==> config.mk <==
export PLATFORM = ihp-sg13g2
export DESIGN_NAME = deserializer
export DESIGN_NICKNAME = d
export VERILOG_FILES = /design/src/rtl/serdes_pkg.sv /design/src/rtl/deserializer.sv
export SDC_FILE = /design/constraint.sdc
export NUM_CORES = 1
export LEC_CHECK = 0
export ABC_AREA = 1
export ABC_CLOCK_PERIOD_IN_PS = 2900
export BUFFER_PORTS_ARGS = -buffer_cell sg13g2_buf_2
export CAP_MARGIN = 20
export CORE_MARGIN = 20
export CORE_UTILIZATION = 35
export CTS_CLUSTER_DIAMETER = 80
export DETAILED_ROUTE_END_ITERATION = 8
export HOLD_SLACK_MARGIN = 0.15
export PLACE_DENSITY_LB_ADDON = 0.15
export SLEW_MARGIN = 0
export SYNTH_ARGS = -nofsm -noshare
export SYNTH_HDL_FRONTEND = slang
export SYNTH_SLANG_ARGS = --single-unit
==> constraint.sdc <==
create_clock -name clk_i -period 2.9 [get_ports clk_i]
set_input_delay 0.435 -clock clk_i [delete_from_list [all_inputs] [get_ports clk_i]]
set_output_delay 0.435 -clock clk_i [all_outputs]
set_load 0.02 [all_outputs]
==> src/rtl/serdes_pkg.sv <==
// Definitions shared by the serializer and deserializer: the FSM state encoding and
// the shortest burst either side will accept.
package serdes_pkg;

  typedef enum logic [1:0] {
    IDLE_S = 2'd1,
    RECV_S = 2'd2,
    X      = 'x
  } state_t;

  localparam int unsigned MIN_BURST_LEN = 3;

endpackage

==> src/rtl/deserializer.sv <==
// Rebuilds MSB-first serial bursts into MSB-aligned parallel words with a bit-count modifier.
// Optional DESERIALIZER_RUNT_ERR_EN adds runt_err_o, pulsing when a 1- or 2-bit burst is dropped.
module deserializer
  import serdes_pkg::*;
#(
  parameter int unsigned DATA_BUS_WIDTH = 16,
  parameter int unsigned DATA_MOD_WIDTH = $clog2(DATA_BUS_WIDTH)
) (
  input  logic                      clk_i,
  input  logic                      srst_i,
`ifdef DESERIALIZER_RUNT_ERR_EN
  output logic                      runt_err_o,
`endif
  input  logic                      data_i,
  input  logic                      data_val_i,
  output logic [DATA_BUS_WIDTH-1:0] deser_data_o,
  output logic [DATA_MOD_WIDTH-1:0] deser_data_mod_o,
  output logic                      deser_data_val_o
);

  localparam int unsigned CNT_W = DATA_MOD_WIDTH + 1;

  state_t                    state;
  logic [CNT_W-1:0]          cnt;
  logic [DATA_BUS_WIDTH-1:0] shift_q;
  logic [CNT_W-1:0]          bit_idx_c;

  // Bit k of the burst lands at position DATA_BUS_WIDTH-1-k.
  assign bit_idx_c = CNT_W'(DATA_BUS_WIDTH - 1) - cnt;

  always_ff @(posedge clk_i) begin
    if (srst_i) begin
      state            <= IDLE_S;
      cnt              <= '0;
      shift_q          <= '0;
      deser_data_o     <= '0;
      deser_data_mod_o <= '0;
      deser_data_val_o <= 1'b0;
`ifdef DESERIALIZER_RUNT_ERR_EN
      runt_err_o       <= 1'b0;
`endif
    end else begin
      deser_data_val_o <= 1'b0;
`ifdef DESERIALIZER_RUNT_ERR_EN
      runt_err_o       <= 1'b0;
`endif
      case (state)
        IDLE_S: begin
          if (data_val_i) begin
            shift_q <= {data_i, {(DATA_BUS_WIDTH-1){1'b0}}};
            cnt     <= CNT_W'(1);
            state   <= RECV_S;
          end
        end
        RECV_S: begin
          if (data_val_i) begin
            if (cnt == CNT_W'(DATA_BUS_WIDTH - 1)) begin
              // Last bit goes straight to the output so a following bit can start a new word.
              deser_data_o     <= {shift_q[DATA_BUS_WIDTH-1:1], data_i};
              deser_data_mod_o <= '0;
              deser_data_val_o <= 1'b1;
              cnt              <= '0;
              state            <= IDLE_S;
            end else begin
              shift_q[bit_idx_c[DATA_MOD_WIDTH-1:0]] <= data_i;
              cnt                                    <= cnt + CNT_W'(1);
            end
          end else begin
            if (cnt >= CNT_W'(MIN_BURST_LEN)) begin
              deser_data_o     <= shift_q;
              deser_data_mod_o <= DATA_MOD_WIDTH'(cnt);
              deser_data_val_o <= 1'b1;
            end else begin
`ifdef DESERIALIZER_RUNT_ERR_EN
              runt_err_o <= 1'b1;
`endif
            end
            cnt   <= '0;
            state <= IDLE_S;
          end
        end
        default: begin
          cnt   <= '0;
          state <= IDLE_S;
        end
      endcase
    end
  end

endmodule

Yosys cells after proc, flatten, opt, wreduce, memory -nomap -nowiden. Cells that the tools add are included.

Register bits after elaboration: 44. Bits of input ports: 4. Output and inout port bits: 21. Logic and storage cells: 51.

$add $sub $neg: 2. $lt $le $gt $ge: 3. Eq/ne operators: 8. Mux-type cells: 24. Bitwise operators: 1. Reductions and logical operators: 7.

Operator list (number): $mux 16 (6); $pmux 16 s2 (1); $bwmux 16 (1); $mux 5 (3); $mux 4 (3); $pmux 5 s2 (1); $mux 2 (3); $ne 2x2->1 const B (3); $add 5x1->5 const B (1); $eq 5x4->1 const B (1); $ge 5x2->1 const B (1); $lt 4x5->1 const B (1); $demux 1 s4 (1); $ge 4x1->1 const B (1); $mux 1 (4); $pmux 2 s2 (1); $reduce_and 4->1 (1); $reduce_bool 2->1 (2); $sub 4x4->4 const A (1); $ne 3x3->1 const B (1); $reduce_and 3->1 (1); $eq 2x1->1 const B (1); $eq 2x2->1 const B (1); $ne 2x1->1 const B (1); other kinds (4) (4).

Depth between registers and ports, before layout. Gate-level depths: netlist (run 1).

Depth after elaboration: 9. Depth in mapped cells: 9. Gate-level depth less buffers: 8.

Worst setup path after synthesis (run 1). No wires, ideal clock.

Kind: input -> register. Start point: input data_val_i. End point: register deser_data_o[13]. Arrival time: 1.055 ns. Required time: 2.769 ns. Slack: 1.714 ns. Stages: 9. Path buffers: 2. Cells stage by stage: buf_8 -> inv_1 -> nor2_2 -> nand3_1 -> nand2_2 -> inv_4 -> buf_8 -> nor2_2 -> nor3_2.

Longest elaborated chain between the ends: 2. Elaborated cells on any way between the ends: 4. Those cells by class: eq/ne (1); mux (1); reduce/logical (2).

RTL lines: start: declaration (RTL line deserializer.sv:15) `input logic data_val_i,`; $ne 2x1->1 (no source line) / $reduce_bool 2->1 (equally long branches); $reduce_and 3->1 (no source line); end signal: assignment (RTL line deserializer.sv:59) `deser_data_o <= {shift_q[DATA_BUS_WIDTH-1:1], data_i};`; end signal: assignment (RTL line deserializer.sv:70) `deser_data_o <= shift_q;`; end: declaration (RTL line deserializer.sv:16) `output logic [DATA_BUS_WIDTH-1:0] deser_data_o,`.

Parallel ways exist; a longest one is shown, timed or not. A chain may end at the register's enable or synchronous reset.

Worst setup path in the final report (run 1).
Start point: register cnt[3]. End point: register deser_data_o[14].

Longest elaborated chain between the ends: 3. Elaborated cells on any way between the ends: 5. Those cells by class: order compare (1); eq/ne (2); reduce/logical (2).

RTL lines: start: declaration (RTL line deserializer.sv:24) `logic [CNT_W-1:0] cnt;`; start signal: assignment (RTL line deserializer.sv:66) `cnt <= cnt + CNT_W'(1);`; $ge 5x2->1 / $eq 5x4->1 (equally long branches) (RTL line deserializer.sv:69, deserializer.sv:57); $reduce_bool 2->1 (no source line) / $ne 2x1->1 (equally long branches); $reduce_and 3->1 (no source line) (*).

Every way passes the cells marked *; elsewhere a longest branch is shown, timed or not.

==> impl_metrics.ini, run 1 <==
[routing]
first_pass_iters = 6
initialDrtViolationCount = 112
vias = 1860
drc = 0
via_per_inst = 4.97
wl_um = 6720
drt.antenna.violating_nets = 0
avgRoutedWirePerCell_um = 18.0

[timing]
timing.fmax_mhz = 716
worst_pin_slew_ps = 304
final.setup.tns_ps = 0
slew_viol_final = 0
slew_headroom_pct = 87.9
setup_viol = 0
rsz0062_at_grt = no
clock_skew_ps = 8.12
holdWs_ps = 304
min_period_ps = 1400
drv_fanout = 0
post-route-period-util_pct = 48.2
hold_violations = 0

[layout]
syn2layout_area_growth_pct = 14.9
drive_gt1_share_pct = 17.1
antenna_cells = 0
num-nets-final = 376

[pwr]
power_density_nw_per_um2 = 230
power_mw = 1.13
irDropWorstVdd_uv = 8820
p_leak_nw = 432

[clock_tree]
cts_resized = 0
clock_latency_ps = 240
hold_buffers = 0
cts_buffer_depth = 2
cts-root-buf = buf_4
cts.reportedPaths.clkPinSlew_ps = 50
clock-sinks = 44
cts_tree = done
cts_max_level = 3
post-cts-setup-buffer-count = 0
cts_made_buffers = 9

[synth]
ys_warn_count = 1
synth_compound_area_share_pct = 7.07
postSynthAreaPerCell_um2 = 14.7
ys_top_cells_by_area = dfrbpq_1 (51%), nand2_1 (11%), nor2_1 (7.8%)
synth_top_flop_cell = dfrbpq_1
yosysSeqAreaShare_pct = 50.6
yosys-top-cells-count = nand2_1 (64), nor2_1 (46), dfrbpq_1 (44), inv_1 (29), nand3_1 (23)
synth_comb_area_leader = simple AND/OR/NAND/NOR gates
synth_xor_area_share_pct = 0
synth_area_um2 = 4260
synthMuxAreaShare_pct = 0
synth_cells = 289
yosysMostFrequentCell = nand2_1
synth_largest_area_cell = dfrbpq_1
ys_ff_latch = 44
yosysUniqueCellTypes = 23
synth-simple-area-share_pct = 33.7
synth_top_area_share_pct = 50.6

[global_routing]
grt_start_max_net_pins = 9
grt_pass1_wl_um = 11100
grt_use_metal2_pct = 11.1
track_usage_pct = 4.42
busiest_layer = Metal2
grt_pass1_vias = 1921
use_metal3_pct = 7.02
overflow = 0
metal4_usage_pct = 0
antenna_found_initial = 0

[worst_setup_path]
reg2regPathDepth = 8
crit_path_end_kind = flop
worstPathRequired_ps = 3010
critPathKind = reg2reg
crit_path_max_fanout = 8
rrSetupSlack_ps = 1500
critPathLaunchType = flop
cp.arrival_ps = 1510

[floorplanning]
dieArea_um2 = 22600
die_x_um = 150
io_pins = 25
tap_cells = 0
start_util_pct = 36.6
die_h_um = 150
row_count = 28
core-area_um2 = 11600

[placed_design]
dp_hpwl_um = 5350
portBuffers = 24
place_congestion = 0.455

[min_path]
hold_depth = 2
hp-class = reg2reg

[flow_run]
drv_cap = 0

[run_status]
status = complete, no violations
worst paths after layout:
path	from	to
max	cnt[3]$_SDFFE_PP0P_	deser_data_o[14]$_SDFFE_PP0P_
min reg2reg	shift_q[15]$_SDFFE_PP0P_	shift_q[15]$_SDFFE_PP0P_
min	shift_q[15]$_SDFFE_PP0P_	shift_q[15]$_SDFFE_PP0P_
max reg2reg	cnt[3]$_SDFFE_PP0P_	deser_data_o[14]$_SDFFE_PP0P_
metrics by stage:
| step | setup WS (ps) | cell area, um^2 | utilization, % | instances |
|---|---|---|---|---|
| after CTS | 1470 | 4900 | 42.1 | 374 |
| after global routing | 1350 | 4900 | 42.1 | 374 |
| after floorplan | 1710 | 4570 | - | 332 |
| after detailed placement | 1360 | 4740 | 40.8 | 361 |
| after global placement | 1380 | 4740 | 40.8 | 361 |
| final | 1500 | 4900 | 42.1 | 374 |
state kept, by name, summed over array words and instances, names as in the netlist:
name / count
deser_data_mod_o: 4
shift_q: 16
state: 2
deser_data_val_o: 1
cnt: 5
deser_data_o: 16
worst max-delay path, stage by stage (launching register included):
cell	delay, ps
dfrbpq_1	240
nand2_2	140
nor2_2	130
nand3_1	120
nand2_2	120
buf_1	170
buf_1	190
nor2_1	80
nor3_2	80
logic make-up (layout without fill, tap and decap cells):
family                 after synthesis  after routing
AO/OA/AOI/OAI                       32             32
buffers and inverters               45             87
flip-flops                          44             44
other                                1             44
AND/OR/NAND/NOR                    167            167
power breakdown:
group	switching [mW]	total, mW	internal, mW
Clock	0.138	0.256	0.118
Combinational	0.0357	0.0471	0.0114
Sequential	0.00170	0.823	0.822
Total	0.175	1.13	0.951
final cells by class:
class / count / area [um^2]
Fill cell: 750 / 6740
Sequential cell: 44 / 2160
Multi-Input combinational cell: 199 / 1740
Timing Repair Buffer: 43 / 356
Tie cell: 44 / 319
Inverter: 31 / 176
Clock buffer: 9 / 131
Clock inverter: 4 / 21.8
layer usage:
| layer | wire length [um] | vias to the layer above | share of wire [%] |
|---|---|---|---|
| Metal4 | 114 | 0 | 1.7 |
| Metal1 | - | 1077 | - |
| Metal2 | 3740 | 762 | 56 |
| Metal5 | 0 | - | 0 |
| Metal3 | 2870 | 21 | 43 |
layout by cell type, fill, tap and decap left out:
master,Yosys,routed
nand2_1,64,64
o21ai_1,10,10
inv_2,1,1
a21oi_1,19,19
a221oi_1,1,1
inv_4,1,1
a22oi_1,1,1
nor2_1,46,46
buf_2,2,24
nand3_1,23,23
nor3_2,12,12
buf_1,6,19
buf_4,2,9
nor3_1,4,4
dfrbpq_1,44,44
nand2_2,5,5
a21o_1,1,1
tiehi,1,44
nor2_2,11,11
inv_1,29,33
nor2b_1,1,1
nor2b_2,1,1
(Power assumes the default switching activity.)
==> inputs of run 2 (changes only) <==
--- a/config.mk
+++ b/config.mk
@@ -5,8 +5,8 @@
 export SDC_FILE = /design/constraint.sdc
 export NUM_CORES = 1
 export LEC_CHECK = 0
-export ABC_AREA = 1
-export ABC_CLOCK_PERIOD_IN_PS = 2900
+export ABC_AREA = 0
+export ABC_CLOCK_PERIOD_IN_PS = 1300
 export BUFFER_PORTS_ARGS = -buffer_cell sg13g2_buf_2
 export CAP_MARGIN = 20
 export CORE_MARGIN = 20
==> constraint.sdc (replaced) <==
create_clock -name clk_i -period 1.3 [get_ports clk_i]
set_input_delay 0.195 -clock clk_i [delete_from_list [all_inputs] [get_ports clk_i]]
set_output_delay 0.195 -clock clk_i [all_outputs]
set_load 0.02 [all_outputs]
==> impl_metrics.ini, run 2 <==
[pwr]
power_density_nw_per_um2 = 495
power_mw = 2.55
irDropWorstVdd_uv = 7800
p_leak_nw = 433

[layout]
syn2layout_area_growth_pct = 17.1
largestRegisters = deser_data_o: 16 flops, shift_q: 16 flops, cnt: 5 flops
final_cell_area_um2 = 5150
fin_util_pct = 43.5
n_fill_cell = 742
multi_input_area_um2 = 1940
regArea_um2 = 2160
antenna_cells = 0
mostFrequentLayoutCells = dfrbpq_1 (44), tiehi (44), nor2b_1 (38)
num-nets-final = 368
drive_gt1_share_pct = 12.3

[synth]
ys_top_cells_by_area = dfrbpq_1 (49%), mux2_1 (7.8%), nor2b_1 (7.8%)
synth_area_um2 = 4400
synth_top_flop_cell = dfrbpq_1
yosysSeqAreaShare_pct = 49.0
yosysUniqueCellTypes = 28
ys_warn_count = 1
synth_cells = 267
yosys-top-cells-count = dfrbpq_1 (44), nor2b_1 (38), o21ai_1 (25), a21oi_1 (21)
yosysMostFrequentCell = dfrbpq_1
postSynthAreaPerCell_um2 = 16.5
synth_top_area_share_pct = 49.0
synth_largest_area_cell = dfrbpq_1
ys_ff_latch = 44

[clock_tree]
clock_latency_ps = 240
cts-root-buf = buf_4
cts_made_buffers = 9
cts_max_level = 3
cts_tree = done
cts_buffer_depth = 2
cts.reportedPaths.clkPinSlew_ps = 50
clock-sinks = 44
hold_buffers = 0

[global_routing]
track_usage_pct = 4.60
grt_pass1_vias = 2046
overflow = 0
antenna_found_initial = 0
grt_pass1_wl_um = 12000
grt_start_max_net_pins = 9

[worst_setup_path]
crit_path_end_kind = flop
slowest_stage = or3_1
critPathKind = reg2reg
critPathLaunchType = flop
critical_path.top_delay_family = simple AND/OR/NAND/NOR gates
worst-path-buf-inv = 1
crit_path_max_fanout = 8
path_depth = 5
slowest_delay_ps = 250
cp.arrival_ps = 1340
crit_chain = and4_2, a21oi_2, or3_1, buf_4, mux2_1
worstPathRequired_ps = 1420
reg2regPathDepth = 5

[placed_design]
place_ws_ps = 65.7
portBuffers = 24
dp_hpwl_um = 5840
place_congestion = 0.492
dpl_cell_area_um2 = 4990

[routing]
initialDrtViolationCount = 114
first_pass_iters = 4
drt.antenna.violating_nets = 0
drc = 0
route.metal3.wl_um = 3550
wl_metal4_um = 100
avgRoutedWirePerCell_um = 20.6
wl_um = 7530
vias = 2001
via_per_inst = 5.47
wl_metal2_um = 3870

[timing]
post-route-period-util_pct = 94.1
min_period_ps = 1220
hold_violations = 0
slew_viol_final = 0
setup_ws_ps = 77.3
clock_skew_ps = 5.21
slew_headroom_pct = 89.0
drv_fanout = 0
setup_viol = 0
timing.fmax_mhz = 818
rsz0062_at_grt = no
worst_pin_slew_ps = 275
final.setup.tns_ps = 0

[floorplanning]
core-area_um2 = 11800
tap_cells = 0
row_count = 28
io_pins = 25
dieArea_um2 = 23100
die_x_um = 152
start_util_pct = 37.2
die_h_um = 152

[run_status]
status = complete, no violations

[flow_run]
drv_cap = 0

[min_path]
hold_depth = 4
hp-class = in2reg
## run 2: changes by cell type after synthesis, moves of 15 or more
cell	before	now
nand2_1	64	12
inv_1	29	8
nand2b_1	0	19
nor2b_1	1	38
o21ai_1	10	25
mux2_1	0	19
nand3_1	23	7
nor2_1	46	10
## run 2: area by class of cell
cell class              instances  area share (%)
clock buffers                   9            2.54
clock inverters                 4           0.423
inverters                       8           0.845
multi-input cells             192            37.7
flip-flops and latches         44            41.8
tie cells                      44            6.20
repair buffers                 65            10.5
## run 2: repair_timing
action | CTS | global route
setup endpoints to repair | 0 | 8
setup buffers | 0 | 1
gates resized for setup | 0 | 0
## run 2: through the flow
stage | instances | hold slack, ps
finish | 366 | 235
global route | 366 | 235
CTS | 365 | 229
detailed placement | 352 | 292
global placement | 352 | 290
floorplan | 310 | 278
## run 2: where the power goes
part | total (mW) | internal [mW] | switching, mW
clock network | 0.584 | 0.264 | 0.320
logic | 0.128 | 0.0491 | 0.0794
registers | 1.84 | 1.83 | 0.00444
## run 2: cells by family after synthesis
group | Yosys count | synth area share (%)
and+or+nand+nor | 126 | 26.5
AOI/OAI and AO/OA | 47 | 9.81
DFF | 44 | 49.0
buffers and inverters | 30 | 6.72
muxes | 19 | 7.83
other | 1 | 0.165
## run 2: worst paths after layout
path	start	to	slack, ps
worst max-delay path	cnt[1]$_SDFFE_PP0P_	deser_data_o[12]$_SDFFE_PP0P_	80
worst min-delay path	data_val_i	deser_data_mod_o[2]$_SDFFE_PP0P_	230
worst max register to register	cnt[1]$_SDFFE_PP0P_	deser_data_o[12]$_SDFFE_PP0P_	80
worst min register to register	deser_data_mod_o[2]$_SDFFE_PP0P_	deser_data_mod_o[2]$_SDFFE_PP0P_	310
## run 2: worst register-to-register path: cells and delay by family (launching register included)
kind / cells / stage delay [ps]
flip-flops: 1 / 240
AO/OA/AOI/OAI: 1 / 100
AND/OR/NAND/NOR: 2 / 480
buffers and inverters: 1 / 150
multiplexers: 1 / 140
## run 2: metal layers
layer | up-vias | global-route usage (%) | part of all wire (%)
Metal1 | 1091 | - | -
Metal2 | 878 | 10.8 | 51
Metal3 | 28 | 7.90 | 47
Metal4 | 4 | 0 | 1.3
Metal5 | - | 0 | 0.15
==> inputs of run 3 (changes only) <==
--- a/config.mk
+++ b/config.mk
@@ -6,7 +6,7 @@
 export NUM_CORES = 1
 export LEC_CHECK = 0
 export ABC_AREA = 0
-export ABC_CLOCK_PERIOD_IN_PS = 1300
+export ABC_CLOCK_PERIOD_IN_PS = 1200
 export BUFFER_PORTS_ARGS = -buffer_cell sg13g2_buf_2
 export CAP_MARGIN = 20
 export CORE_MARGIN = 20
==> constraint.sdc (replaced) <==
create_clock -name clk_i -period 1.2 [get_ports clk_i]
set_input_delay 0.18 -clock clk_i [delete_from_list [all_inputs] [get_ports clk_i]]
set_output_delay 0.18 -clock clk_i [all_outputs]
set_load 0.02 [all_outputs]
==> impl_metrics.ini, run 3 (synthesis results as in run 2) <==
[worst_setup_path]
crit_chain = and4_2, a21oi_2, or3_2, buf_4, mux2_1
worst-path-buf-inv = 1
slowest_delay_ps = 240
critical_path.top_delay_family = simple AND/OR/NAND/NOR gates
crit_path_end_kind = flop
cp.arrival_ps = 1230
crit_path_max_fanout = 8
slowest_stage = or3_2
rrSetupSlack_ps = 80
worstPathRequired_ps = 1320
critPathKind = reg2reg
critPathLaunchType = flop

[floorplanning]
start_util_pct = 37.2
die_x_um = 152
dieArea_um2 = 23100
io_pins = 25
row_count = 28
die_h_um = 152
core-area_um2 = 11800
tap_cells = 0

[layout]
n_fill_cell = 763
num-nets-final = 367
drive_gt1_share_pct = 13.7
antenna_cells = 0
syn2layout_area_growth_pct = 17.3
fin_util_pct = 43.6
final_cell_area_um2 = 5160
largestRegisters = deser_data_o: 16 flops, shift_q: 16 flops, cnt: 5 flops
mostFrequentLayoutCells = tiehi (44), dfrbpq_1 (43), nor2b_1 (37)
layout_commonest_cell = tiehi

[timing]
holdWs_ps = 206
slew_headroom_pct = 89.2
worst_pin_slew_ps = 270
clock_skew_ps = 3.50
timing.fmax_mhz = 896
drv_fanout = 0
final.setup.tns_ps = 0
rsz0062_at_grt = no
setup_viol = 0
slew_viol_final = 0
post-route-period-util_pct = 93.0
min_period_ps = 1120
hold_violations = 0

[global_routing]
metal4_usage_pct = 0
grt_start_max_net_pins = 9
use_metal3_pct = 7.90
busiest_layer = Metal2
grt_pass1_vias = 2094
grt_use_metal2_pct = 10.6
track_usage_pct = 4.56
overflow = 0
grt_pass1_wl_um = 12100
antenna_found_initial = 0

[min_path]
hp-class = in2reg

[clock_tree]
cts-root-buf = buf_4
cts_tree = done
cts_made_buffers = 9
cts_buffer_depth = 2
clock_latency_ps = 230
cts.reportedPaths.clkPinSlew_ps = 50
cts_max_level = 3
clock-sinks = 44
post-cts-setup-buffer-count = 0

[routing]
drc = 0
first_pass_iters = 4
avgRoutedWirePerCell_um = 20.8
wl_metal4_um = 70
wl_metal2_um = 4000
wl_um = 7600
vias = 1977
route.metal3.wl_um = 3530
via_per_inst = 5.42
initialDrtViolationCount = 74
drt.antenna.violating_nets = 0

[flow_run]
drv_cap = 0

[placed_design]
portBuffers = 24
dpl_cell_area_um2 = 4980
dp_hpwl_um = 5900
place_congestion = 0.494

[pwr]
irDropWorstVdd_uv = 6860
power_mw = 2.74
p_leak_nw = 431
power_density_nw_per_um2 = 531

[run_status]
status = complete, no violations
[run 3: changes by cell type in the layout (fill, tap and decap cells not counted), sizes merged]
cell / delta
buf: -1
[run 3: power breakdown]
group	total (mW)	internal, mW	switching [mW]
combinational	0.142	0.0522	0.0893
clock	0.610	0.285	0.324
sequential	1.99	1.99	0.00455
[run 3: path summary, 6_finish.rpt]
kind,start,end,cells after the start
min,data_val_i,deser_data_mod_o[2]$_SDFFE_PP0P_,4
max,cnt[2]$_SDFFE_PP0P_,deser_data_o[1]$_SDFFE_PP0P_,5
max reg2reg,cnt[2]$_SDFFE_PP0P_,deser_data_o[1]$_SDFFE_PP0P_,5
min reg2reg,deser_data_mod_o[2]$_SDFFE_PP0P_,deser_data_mod_o[2]$_SDFFE_PP0P_,2
[run 3: stage by stage]
stage | cells | worst slack [ps]
finish | 365 | 83.8
global route | 365 | 10.9
CTS | 365 | 23.7
detailed placement | 352 | 6.87
global placement | 352 | 36.1
floorplan | 310 | 164
[run 3: area by class of cell]
class	count	area, um^2	area share (%)
Sequential cell	44	2160	41.8
Multi-Input combinational cell	192	1960	37.9
Clock inverter	4	21.8	0.422
Inverter	8	43.5	0.844
Clock buffer	9	131	2.53
Timing Repair Buffer	64	533	10.3
Tie cell	44	319	6.19
[run 3: timing repair]
item	4_1_cts	5_1_grt
gates cloned	0	0
hold buffers	0	0
setup endpoints to repair	8	29
resized for setup	1	7
[run 3: metal layers]
layer / vias up / part of all wire, %
Metal1: 1093 / -
Metal2: 862 / 53
Metal3: 22 / 46
Metal4: 0 / 0.92
Metal5: - / 0
[run 3: worst min-delay path: cells and delay by family]
kind	cells	cell delay [ps]
simple gates	2	110
buf+inv	1	80
compound gates	1	40
